## src/rtl/hazard_forward_ctrl.sv

```systemverilog
// Hazard detection and operand-forwarding controller that sits beside the ID stage.
// Optional performance counters are enabled with the HFU_PERF_CNT_EN macro.
module hazard_forward_ctrl #(
   parameter int unsigned NUM_FWD_STAGES = 3,
   parameter int unsigned REG_ADDR_W     = 5,
   localparam int unsigned SEL_W         = $clog2(NUM_FWD_STAGES + 1)
) (
   input  logic                                 clk,
   input  logic                                 reset,
   input  logic [REG_ADDR_W-1:0]                id_rs1,
   input  logic [REG_ADDR_W-1:0]                id_rs2,
   input  logic                                 id_rs1_used,
   input  logic                                 id_rs2_used,
   input  logic                                 id_is_branch,
   input  logic [NUM_FWD_STAGES*REG_ADDR_W-1:0] fwd_rd,
   input  logic [NUM_FWD_STAGES-1:0]            fwd_we,
   input  logic [NUM_FWD_STAGES-1:0]            fwd_load,
   input  logic                                 mem_busy,
   output logic [SEL_W-1:0]                     mux_pa_sel,
   output logic [SEL_W-1:0]                     mux_pb_sel,
   output logic                                 pc_en,
   output logic                                 if_id_en,
   output logic                                 cumux_sel,
   output logic                                 pipe_en
`ifdef HFU_PERF_CNT_EN
   ,
   output logic [31:0]                          stall_cycles,
   output logic [31:0]                          freeze_cycles
`endif
);

   typedef enum logic {RUN, STALL} state_t;

   state_t           state_q, state_d;
   logic [1:0]       cnt_q, cnt_d;
   logic [SEL_W-1:0] op_sel [2];
   logic [1:0]       op_need [2];
   logic [1:0]       bubble_c;

   // Per-operand forwarding source and the bubbles that source still needs
   always_comb begin
      logic [REG_ADDR_W-1:0] rs;
      logic                  used;
      logic                  hit;
      for (int op = 0; op < 2; op++) begin
         rs          = (op == 0) ? id_rs1 : id_rs2;
         used        = (op == 0) ? id_rs1_used : id_rs2_used;
         hit         = 1'b0;
         op_sel[op]  = '0;
         op_need[op] = 2'd0;
         for (int k = 0; k < int'(NUM_FWD_STAGES); k++) begin
            if (!hit && used && (rs != '0) && fwd_we[k] &&
                (fwd_rd[k*REG_ADDR_W +: REG_ADDR_W] == rs)) begin
               hit        = 1'b1;
               op_sel[op] = SEL_W'(k + 1);
               if (fwd_load[k]) begin
                  if (id_is_branch) op_need[op] = (k < 2) ? 2'(2 - k) : 2'd0;
                  else              op_need[op] = (k < 1) ? 2'd1 : 2'd0;
               end else begin
                  op_need[op] = (id_is_branch && (k < 1)) ? 2'd1 : 2'd0;
               end
            end
         end
      end
      bubble_c = (op_need[0] > op_need[1]) ? op_need[0] : op_need[1];
   end

   // Next state and pipeline control; freeze outranks any pending hazard
   always_comb begin
      state_d    = state_q;
      cnt_d      = cnt_q;
      pc_en      = 1'b1;
      if_id_en   = 1'b1;
      pipe_en    = 1'b1;
      cumux_sel  = 1'b0;
      mux_pa_sel = op_sel[0];
      mux_pb_sel = op_sel[1];
      if (reset) begin
         mux_pa_sel = '0;
         mux_pb_sel = '0;
         state_d    = RUN;
         cnt_d      = 2'd0;
      end else if (mem_busy) begin
         pc_en    = 1'b0;
         if_id_en = 1'b0;
         pipe_en  = 1'b0;
      end else begin
         case (state_q)
            RUN: begin
               if (bubble_c != 2'd0) begin
                  pc_en     = 1'b0;
                  if_id_en  = 1'b0;
                  cumux_sel = 1'b1;
                  if (bubble_c == 2'd2) begin
                     state_d = STALL;
                     cnt_d   = 2'd1;
                  end
               end
            end
            STALL: begin
               pc_en     = 1'b0;
               if_id_en  = 1'b0;
               cumux_sel = 1'b1;
               if (cnt_q != 2'd0) cnt_d = cnt_q - 2'd1;
               if (cnt_q <= 2'd1) state_d = RUN;
            end
            default: state_d = RUN;
         endcase
      end
   end

   always_ff @(posedge clk) begin
      if (reset) begin
         state_q <= RUN;
         cnt_q   <= 2'd0;
      end else begin
         state_q <= state_d;
         cnt_q   <= cnt_d;
      end
   end

`ifdef HFU_PERF_CNT_EN
   logic [31:0] stall_cycles_q, stall_cycles_d;
   logic [31:0] freeze_cycles_q, freeze_cycles_d;

   // Saturating event counters
   always_comb begin
      stall_cycles_d  = stall_cycles_q;
      freeze_cycles_d = freeze_cycles_q;
      if (cumux_sel && (stall_cycles_q != 32'hFFFF_FFFF))
         stall_cycles_d = stall_cycles_q + 32'd1;
      if (mem_busy && !reset && (freeze_cycles_q != 32'hFFFF_FFFF))
         freeze_cycles_d = freeze_cycles_q + 32'd1;
   end

   always_ff @(posedge clk) begin
      if (reset) begin
         stall_cycles_q  <= 32'd0;
         freeze_cycles_q <= 32'd0;
      end else begin
         stall_cycles_q  <= stall_cycles_d;
         freeze_cycles_q <= freeze_cycles_d;
      end
   end

   assign stall_cycles  = stall_cycles_q;
   assign freeze_cycles = freeze_cycles_q;
`endif

endmodule

```

## config.mk

```make
export PLATFORM = ihp-sg13g2
export DESIGN_NAME = hazard_forward_ctrl
export DESIGN_NICKNAME = d
export VERILOG_FILES = /design/src/rtl/hazard_forward_ctrl.sv
export SDC_FILE = /design/constraint.sdc
export NUM_CORES = 1
export LEC_CHECK = 0
export BUFFER_PORTS_ARGS = -buffer_cell sg13g2_buf_2
export CAP_MARGIN = 20
export CELL_PAD_IN_SITES_DETAIL_PLACEMENT = 0
export CELL_PAD_IN_SITES_GLOBAL_PLACEMENT = 1
export CORE_AREA = 25 25 88 91
export DETAILED_ROUTE_END_ITERATION = 12
export DIE_AREA = 0 0 113 116
export PLACE_DENSITY_LB_ADDON = 0.3
export SLEW_MARGIN = 20
export SYNTH_ARGS = -nofsm -noshare
export SYNTH_HDL_FRONTEND = slang
export SYNTH_SLANG_ARGS = --single-unit
```

## constraint.sdc

```tcl
create_clock -name clk -period 3.4 [get_ports clk]
set_clock_uncertainty 0.2 [all_clocks]
set_input_delay 0.17 -clock clk [delete_from_list [all_inputs] [get_ports clk]]
set_output_delay 0.17 -clock clk [all_outputs]
set_load 0.02 [all_outputs]
```

Word level (Yosys, flattened, before mapping)
Index checks and enable logic that the tools add are counted.
{"block": "word_totals", "ff_bits": 3, "inputBits": 37, "output_inout_bits": 8, "word_cells": 89}
{"block": "classes", "addsub": 1, "order_cmp": 2, "n_eq_ne": 10, "mux": 41, "bitwise_logic": 2, "n_reduce_logical": 31}
{"op": "two-way mux 2 bit", "count": 19}
{"op": "equality test 5 bit", "count": 6}
{"op": "logical AND 1 bit", "count": 22}
{"op": "two-way mux 1 bit", "count": 18}
{"op": "nonzero test 5 bit", "count": 2}
{"op": "one-hot mux 1 bit (2 select lines)", "count": 3}
{"op": "zero test 1 bit", "count": 4}
{"op": "!= test 2 bit, second input constant", "count": 2}
{"op": "one-hot mux 2 bit (2 select lines)", "count": 1}
{"op": "AND reduction 4 bit", "count": 1}
{"op": "nonzero test 2 bit", "count": 2}
{"op": "equality test 2 bit, second input constant", "count": 1}
{"op": "greater-than comparator 2 bit", "count": 1}
{"op": "<= comparator 2 x 1 -> 1 bit, second input constant", "count": 1}
{"op": "!= test 2 x 1 -> 1 bit, second input constant", "count": 1}
{"op": "NOT 1 bit", "count": 2}
{"op": "subtractor 2 x 1 -> 2 bit, second input constant", "count": 1}

Logic depth before layout (Yosys ltp)
Gate-level depths: netlist of run 1.
{"block": "logic_depth", "ltp_word": 24, "depth_mapped": 7, "ltp_nobuf": 6}

Least setup slack after synthesis of run 1
No wires, ideal clock.
{"block": "synth_timing", "kind": "input -> output", "from": "in fwd_rd[0]", "to": "out pc_en", "arrival_ns": 1.122, "t_required_ns": 3.030, "slack_ns": 1.908, "stages": 7, "n_path_buf": 1, "path_cell_list": "or2_1 and2_1 nor4_1 a221oi_1 a221oi_1 a21o_1 buf_1"}
{"block": "synth_via", "elab_chain_len": 22, "word_cells_on_any_way": 41, "cone_classes": "order compare (1); eq/ne (2); mux (15); reduce/logical (23)"}
{"element": "start: declaration", "line": "15", "text": "input logic [NUM_FWD_STAGES*REG_ADDR_W-1:0] fwd_rd,"}
{"element": "equality test 5 bit", "line": "53", "text": "(fwd_rd[k*REG_ADDR_W +: REG_ADDR_W] == rs)) begin"}
{"element": "logical AND 1 bit", "line": "52", "text": "if (!hit && used && (rs != '0) && fwd_we[k] &&"}
{"element": "two-way mux 1 bit", "line": "52"}
{"element": "zero test 1 bit", "line": "52"}
{"element": "logical AND 1 bit (4 in a row)", "line": "52"}
{"element": "two-way mux 1 bit", "line": "52"}
{"element": "zero test 1 bit", "line": "52"}
{"element": "logical AND 1 bit (4 in a row)", "line": "52"}
{"element": "two-way mux 2 bit", "line": "52"}
{"element": "greater-than comparator 2 bit", "line": "65", "text": "bubble_c = (op_need[0] > op_need[1]) ? op_need[0] : op_need[1];"}
{"element": "two-way mux 2 bit *", "line": "65"}
{"element": "nonzero test 2 bit *", "line": "90", "text": "if (bubble_c != 2'd0) begin"}
{"element": "two-way mux 1 bit *"}
{"element": "one-hot mux 1 bit (2 select lines) *"}
{"element": "two-way mux 1 bit * (2 in a row)"}
{"element": "end: declaration", "line": "21", "text": "output logic pc_en,"}
Mark *: on every way between the ends. The rest lies on a longest branch, timed or not.

Worst setup path in the final report of run 1
{"block": "layout_timing", "from": "in id_rs2[1]", "to": "out pc_en"}
{"block": "layout_via", "elab_chain_len": 24, "word_cells_on_any_way": 29, "cone_classes": "order compare (1); eq/ne (3); mux (10); reduce/logical (15)"}
{"element": "start: declaration", "line": "11", "text": "input logic [REG_ADDR_W-1:0] id_rs2,"}
{"element": "nonzero test 5 bit", "line": "52"}
{"element": "logical AND 1 bit (3 in a row)", "line": "52"}
{"element": "two-way mux 1 bit", "line": "52"}
{"element": "zero test 1 bit", "line": "52"}
{"element": "logical AND 1 bit (4 in a row)", "line": "52"}
{"element": "two-way mux 1 bit", "line": "52"}
{"element": "zero test 1 bit", "line": "52"}
{"element": "logical AND 1 bit (4 in a row)", "line": "52"}
{"element": "two-way mux 2 bit *", "line": "52"}
{"element": "greater-than comparator 2 bit", "line": "65"}
{"element": "two-way mux 2 bit *", "line": "65"}
{"element": "nonzero test 2 bit *", "line": "90"}
{"element": "two-way mux 1 bit *", "line": "90"}
{"element": "one-hot mux 1 bit (2 select lines) *", "line": "88", "text": "case (state_q)"}
{"element": "two-way mux 1 bit *", "line": "83", "text": "end else if (mem_busy) begin"}
{"element": "two-way mux 1 bit *", "line": "78", "text": "if (reset) begin"}
Marks and branches as above.

==> metrics.txt, run 1 <==
Max Clock Freq=610 MHz; Boundary Pins=45; Seq/Total Area, Yosys=12.0%; total global routing track utilization=4.17%; Initial Utilization=30.6%; most common flop cell mapped by yosys=sg13g2_dfrbpq_1; worst slew slack as a fraction of its limit=88.8%; Metal3 WL=1910 um; pin count of the biggest net entering global routing=9; utilization after layout=41.3%; height of the die=116 um; residual antenna-violating net count after detailed routing=0; mean instance size in the synthesized netlist=12.0 um^2; Max H-tree Level=1; critical path fanouts, max=5; Post-CTS Repair Setup Buffers=0; Tap Count=0; share of Yosys cell area claimed by the top area cell type=28.4%; slew at the pin closest to its max-slew limit=0.281 ns; final-layout fill cell count=283; Metal4 WL=6 um; arrival time at the worst endpoint=1.27 ns; max-fanout violation count=0; number of diodes added for antenna fixing=0; library cells used by synthesis=24; net switching fraction of the power=30.7%; via count of the first global-routing pass=926; Via-to-Cell Ratio=5.54; Critical Path Slowest Stage Cell=sg13g2_a221oi_1; outcome=completed; num rows=17; flip-flop and latch count after synthesis=3; Max VDD drop=0.620 mV; layout overhead on the synthesized area=35.1%; endpoint class of the critical path=output port; total via count in the routed design=831; area of the core region=0.00401 mm^2; clock insertion delay at the later pin of the skew report=0.13 ns; Die Outline Area=0.0131 mm^2; TritonCTS clock tree=built; average wire per standard cell=25.8 um; die extent in x=113 um; wire length of the first global-routing pass=5960 um; sum of negative setup slack=0 ns; type of the tightest min-delay check=input port to flip-flop; setup repair after global routing missed its margin=no; drt pass-1 iters=4; most frequent cell after synthesis=sg13g2_xor2_1; net total in the final layout=188; Min Clock Period, post-route=1.64 ns; DRC Markers=0; Clock Pin Slew Worst Setup and Hold Paths=0.03 ns; number of buffers added by the clock tree synthesis step=3; PostCTS Resize Cnt=0; standby leakage power=150 nW; Max clock buf depth=2; cell types with the highest counts after synthesis=sg13g2_xor2_1, sg13g2_nand2_1, sg13g2_a21oi_1, sg13g2_inv_1, sg13g2_nor4_1; largest stage delay on the critical path=0.23 ns; start-to-end type of the worst setup path=input port to output port; Gate power share=42.9%; Final Hold Vio Count=0; WL Metal2=1960 um; initial antenna violation count=0; design internal power=0.0940 mW; number of cells on the worst hold path=2; DP Wirelength=3460 um; clock share of power=21.9%; cell at the root of the clock tree=sg13g2_buf_2; placer's final routability congestion estimate=0.534; R2R setup slack=2.52 ns; end point of the most critical hold path=cnt_q[0]; worst-case reg-to-reg path depth=4; IO buf count=43; instance count of the mapped netlist=102; number of max-slew violations in the final report=0; synthesis warning total=1; initial detailed-routing violation count=23; total power per unit cell area=82.0 mW/mm^2; worst min-delay path startpoint=reset; Period Utilization, post-route=48.3%; critical path's top delay family=compound AO/OA/AOI/OAI gates; hold buffer count at cts=0; fraction of layout instances using a drive strength above 1=32.7%; number of violations of the max-capacitance limit=0; switching pwr=0.0416 mW; crit start category=input port; Routed Wire Length=3870 um; number of buffers and inverters on the critical path=2; Num Clock Sinks=3; worst path required time=3.03 ns; total standard cell area after synthesis=0.00123 mm^2; terminus of the critical flop-to-flop path=cnt_q[0]; total setup violations reported at the end of the flow=0; R2R Path Start=state_q; dominant cell type by area after synthesis=sg13g2_xor2_1; fraction of power consumed by sequential logic=35.3%; largest cells by area after synthesis=sg13g2_xor2_1, sg13g2_dfrbpq_1, sg13g2_nand2_1, sg13g2_a21oi_1, sg13g2_a221oi_1; sequence of cells on the critical path=buf_2, or2_1, and2_1, nor4_2, a221oi_1, a221oi_1, a21o_1, buf_2; global route overflow=0
[through the flow]
step           setup slack, ns  cell area, um^2  power [mW]  cells  hold slack [ns]
4_1_cts                   1.75             1660       0.137    150           0.0370
3_3_place_gp              1.78             1620       0.105    146           0.0797
3_5_place_dp              1.76             1620       0.106    146           0.0827
5_1_grt                   1.62             1660       0.147    150           0.0457
6_report                  1.76             1660       0.136    150           0.0353
2_1_floorplan             1.91             1240      0.0775    104           0.0287
[state kept, by name, indices dropped and copies added, names as in the netlist]
| signal | flops |
|---|---|
| state_q | 1 |
| cnt_q | 2 |
[power by group through the flow]
stage	clock network (mW)	logic, mW	registers (mW)
2_1_floorplan	0	0.0291	0.0483
3_3_place_gp	0	0.0571	0.0483
3_5_place_dp	0	0.0580	0.0483
4_1_cts	0.0307	0.0582	0.0479
5_1_grt	0.0350	0.0645	0.0478
6_report	0.0297	0.0582	0.0479
[cells by family (layout without fill, tap and decap cells)]
logic type      Yosys count  after routing  share of synthesized area [%]
simple gates             45             45                           35.1
xor+xnor                 28             28                           33.1
compound gates           18             18                           16.0
buf+inv                   7             53                           3.25
flops                     3              3                           12.0
other cells               1              3                          0.592
[final cells by class]
cell class / count / area (um^2) / area share, %
multi-input cells: 91 / 1030 / 62.3
repair buffers: 43 / 390 / 23.5
flip-flops and latches: 3 / 147 / 8.87
inverters: 6 / 32.7 / 1.97
clock buffers: 3 / 27.2 / 1.64
tie cells: 3 / 21.8 / 1.31
clock inverters: 1 / 5.44 / 0.329
[cell usage in the layout (no fill, tap or decap), drive strengths merged, types with 4 or more instances in the layout]
cell type	instances
a221oi	5
xor2	24
nor4	8
inv	7
xnor2	4
and2	4
a21oi	8
buf	46
nand2	12
nor3	4
nor2	5
[per-layer routing]
metal | track usage (%) | share of wire (%) | vias up
Metal4 | 0 | 0.15 | 0
Metal1 | - | - | 450
Metal2 | 9.60 | 51 | 379
Metal5 | 0 | 0 | -
Metal3 | 7.28 | 49 | 2
[worst reg2reg max path: stages, from the launching register on]
cell,delay (ns)
sg13g2_dfrbpq_1,0.20
sg13g2_inv_1,0.07
sg13g2_o21ai_1,0.08
sg13g2_a21oi_1,0.10
sg13g2_nor3_1,0.09
[worst max path at each step]
| stage | depth (start not counted) | end | startpoint |
|---|---|---|---|
| finish | 8 | pc_en | id_rs2[1] |
| global route | 8 | if_id_en | id_rs2[1] |
| CTS | 8 | if_id_en | id_rs2[1] |
| detailed placement | 8 | if_id_en | id_rs2[1] |
| global placement | 8 | pc_en | id_rs2[1] |
| floorplan | 7 | pc_en | fwd_rd[0] |
Power figures use the tool's default switching activity.
==> inputs of run 2 (changes only) <==
==> constraint.sdc (replaced) <==
create_clock -name clk -period 1.7 [get_ports clk]
set_clock_uncertainty 0.2 [all_clocks]
set_input_delay 0.085 -clock clk [delete_from_list [all_inputs] [get_ports clk]]
set_output_delay 0.085 -clock clk [all_outputs]
set_load 0.02 [all_outputs]
==> run 2 against run 1 <==
Clock power rose by 97%. Die area unchanged. Sequential power increased by 100%. Final area increased by 2.0%. Critical path type unchanged. Count of clock-buffer cells in the layout unchanged. Sequential share of layout area down 0.17 points. Critical path depth is the same. Total power increased by 100%. Largest power group unchanged. Highest routed layer unchanged. Core utilization grew 0.81 points.
==> metrics.txt, run 2 (synthesis gave the netlist of run 1 again) <==
num rows=17 (unchanged); area of the core region=0.00401 mm^2 (unchanged); Num Clock Sinks=3 (unchanged); slew at the pin closest to its max-slew limit=0.264 ns (was 0.281 ns); Via-to-Cell Ratio=5.42 (was 5.54); crit path from=id_rs2[1] (unchanged); Min Clock Period, post-route=1.45 ns; placer's final routability congestion estimate=0.534 (about the same); Finished Cell Area=0.00169 mm^2 (was 0.00166 mm^2); most frequent cells in the layout=sg13g2_buf_2, sg13g2_xor2_1, sg13g2_nand2_1, sg13g2_a21oi_1, sg13g2_inv_1 (unchanged); total via count in the routed design=824 (was 831); Clock Pin Slew Worst Setup and Hold Paths=0.03 ns (about the same); Die Outline Area=0.0131 mm^2 (unchanged); height of the die=116 um (unchanged); Boundary Pins=45 (unchanged); die extent in x=113 um (unchanged); outcome=completed (unchanged); endpoint class of the critical path=output port (unchanged); final-layout fill cell count=275 (was 283); DRC Markers=0 (unchanged); max-fanout violation count=0 (unchanged); pin count of the biggest net entering global routing=9 (unchanged); start-to-end type of the worst setup path=input port to output port (unchanged); layout overhead on the synthesized area=37.7% (was 35.1%); Final Hold Vio Count=0 (unchanged); worst min-delay path startpoint=fwd_load[0] (was reset); wire length of the first global-routing pass=5840 um (was 5960 um); via count of the first global-routing pass=910 (was 926); R2R Path Start=state_q (unchanged); initial detailed-routing violation count=31 (was 23); Setup WS pre-CTS=0.240 ns (was 1.76 ns); arrival time at the worst endpoint=1.16 ns (was 1.27 ns); Routed Wire Length=3860 um (was 3870 um); total power per unit cell area=162 mW/mm^2 (was 82.0 mW/mm^2); drt pass-1 iters=4 (unchanged); number of buffers added by the clock tree synthesis step=3 (unchanged); worst slew slack as a fraction of its limit=89.5% (was 88.8%); Initial Utilization=30.6% (unchanged); Period Utilization, post-route=85.1%; Max Clock Freq=692 MHz; registers with the highest flip-flop counts=cnt_q x2, state_q x1 (unchanged); smallest setup slack after layout=0.254 ns (was 1.76 ns); standby leakage power=148 nW (was 150 nW); critical path fanouts, max=5 (unchanged); sum of negative setup slack=0 ns (unchanged); total global routing track utilization=4.05% (was 4.17%); crit start category=input port (unchanged); TritonCTS clock tree=built (unchanged); global route overflow=0 (unchanged); clock insertion delay at the later pin of the skew report=0.13 ns (about the same); IO buf count=43 (unchanged); initial antenna violation count=0 (unchanged); average wire per standard cell=25.4 um (was 25.8 um); PostCTS Resize Cnt=0 (unchanged); fraction of layout instances using a drive strength above 1=32.2% (was 32.7%); number of max-slew violations in the final report=0 (unchanged); DP Wirelength=3430 um (was 3460 um); Cell Area, Placed=0.00162 mm^2 (unchanged); total setup violations reported at the end of the flow=0 (unchanged); number of diodes added for antenna fixing=0 (unchanged); Post-CTS Repair Setup Buffers=0 (unchanged); worst path required time=1.41 ns (was 3.03 ns); Max H-tree Level=1 (unchanged); most common cell after layout, fill and taps aside=sg13g2_buf_2 (unchanged); type of the tightest min-delay check=input port to flip-flop (unchanged); residual antenna-violating net count after detailed routing=0 (unchanged); number of violations of the max-capacitance limit=0 (unchanged); setup repair after global routing missed its margin=no (unchanged); Tap Count=0 (unchanged); net total in the final layout=190 (was 188); Max clock buf depth=2 (unchanged); max reg flops=2 (unchanged); largest register by flop count=cnt_q (unchanged); cell at the root of the clock tree=sg13g2_buf_2 (unchanged); Max VDD drop=0.610 mV (was 0.620 mV)
run 2: what timing repair did:
action                                 4_1_cts  5_1_grt
endpoints found under the hold margin        3        0
hold buffers                                 2        0
setup endpoints to repair                    0        0
run 2: worst paths after layout:
path	to	slack, ns	depth (start not counted)
hold reg to reg	cnt_q[1]	0.09	2
hold / removal	state_q	0.08	4
setup reg to reg	cnt_q[0]	0.84	4
setup / recovery	pc_en	0.25	8
run 2: where the power goes:
group          internal, mW  switching [mW]
registers            0.0957       0.0000590
clock network        0.0361          0.0223
logic                0.0586          0.0599
run 2: cell type report:
class	count	area [um^2]	area share (%)
Clock buffer	3	27.2	1.61
Clock inverter	1	5.44	0.322
Inverter	6	32.7	1.93
Sequential cell	3	147	8.70
Timing Repair Buffer	45	423	25.0
Multi-Input combinational cell	91	1030	61.1
Tie cell	3	21.8	1.29
run 2: routing by layer:
layer	up-vias	track usage (%)	routed length, um
Metal5	-	0	0
Metal1	454	-	-
Metal2	360	9.11	1930
Metal4	0	0	47
Metal3	10	7.25	1880
run 2: metrics by stage:
step	total power [mW]	util, %	cells	hold slack, ns
after floorplan	0.155	-	104	-0.0563
after global placement	0.211	40.5	146	0.0795
after detailed placement	0.212	40.5	146	0.0855
after CTS	0.276	42.1	152	0.0659
after global routing	0.297	42.1	152	0.0786
final	0.273	42.1	152	0.0771
run 2: worst max-delay path: stages:
cell and delay [ns]:
sg13g2_buf_2 0.09, sg13g2_or2_1 0.13, sg13g2_and2_1 0.08, sg13g2_nor4_2 0.13, sg13g2_a221oi_1 0.15, sg13g2_a221oi_1 0.22
sg13g2_a21o_1 0.17, sg13g2_buf_2 0.10
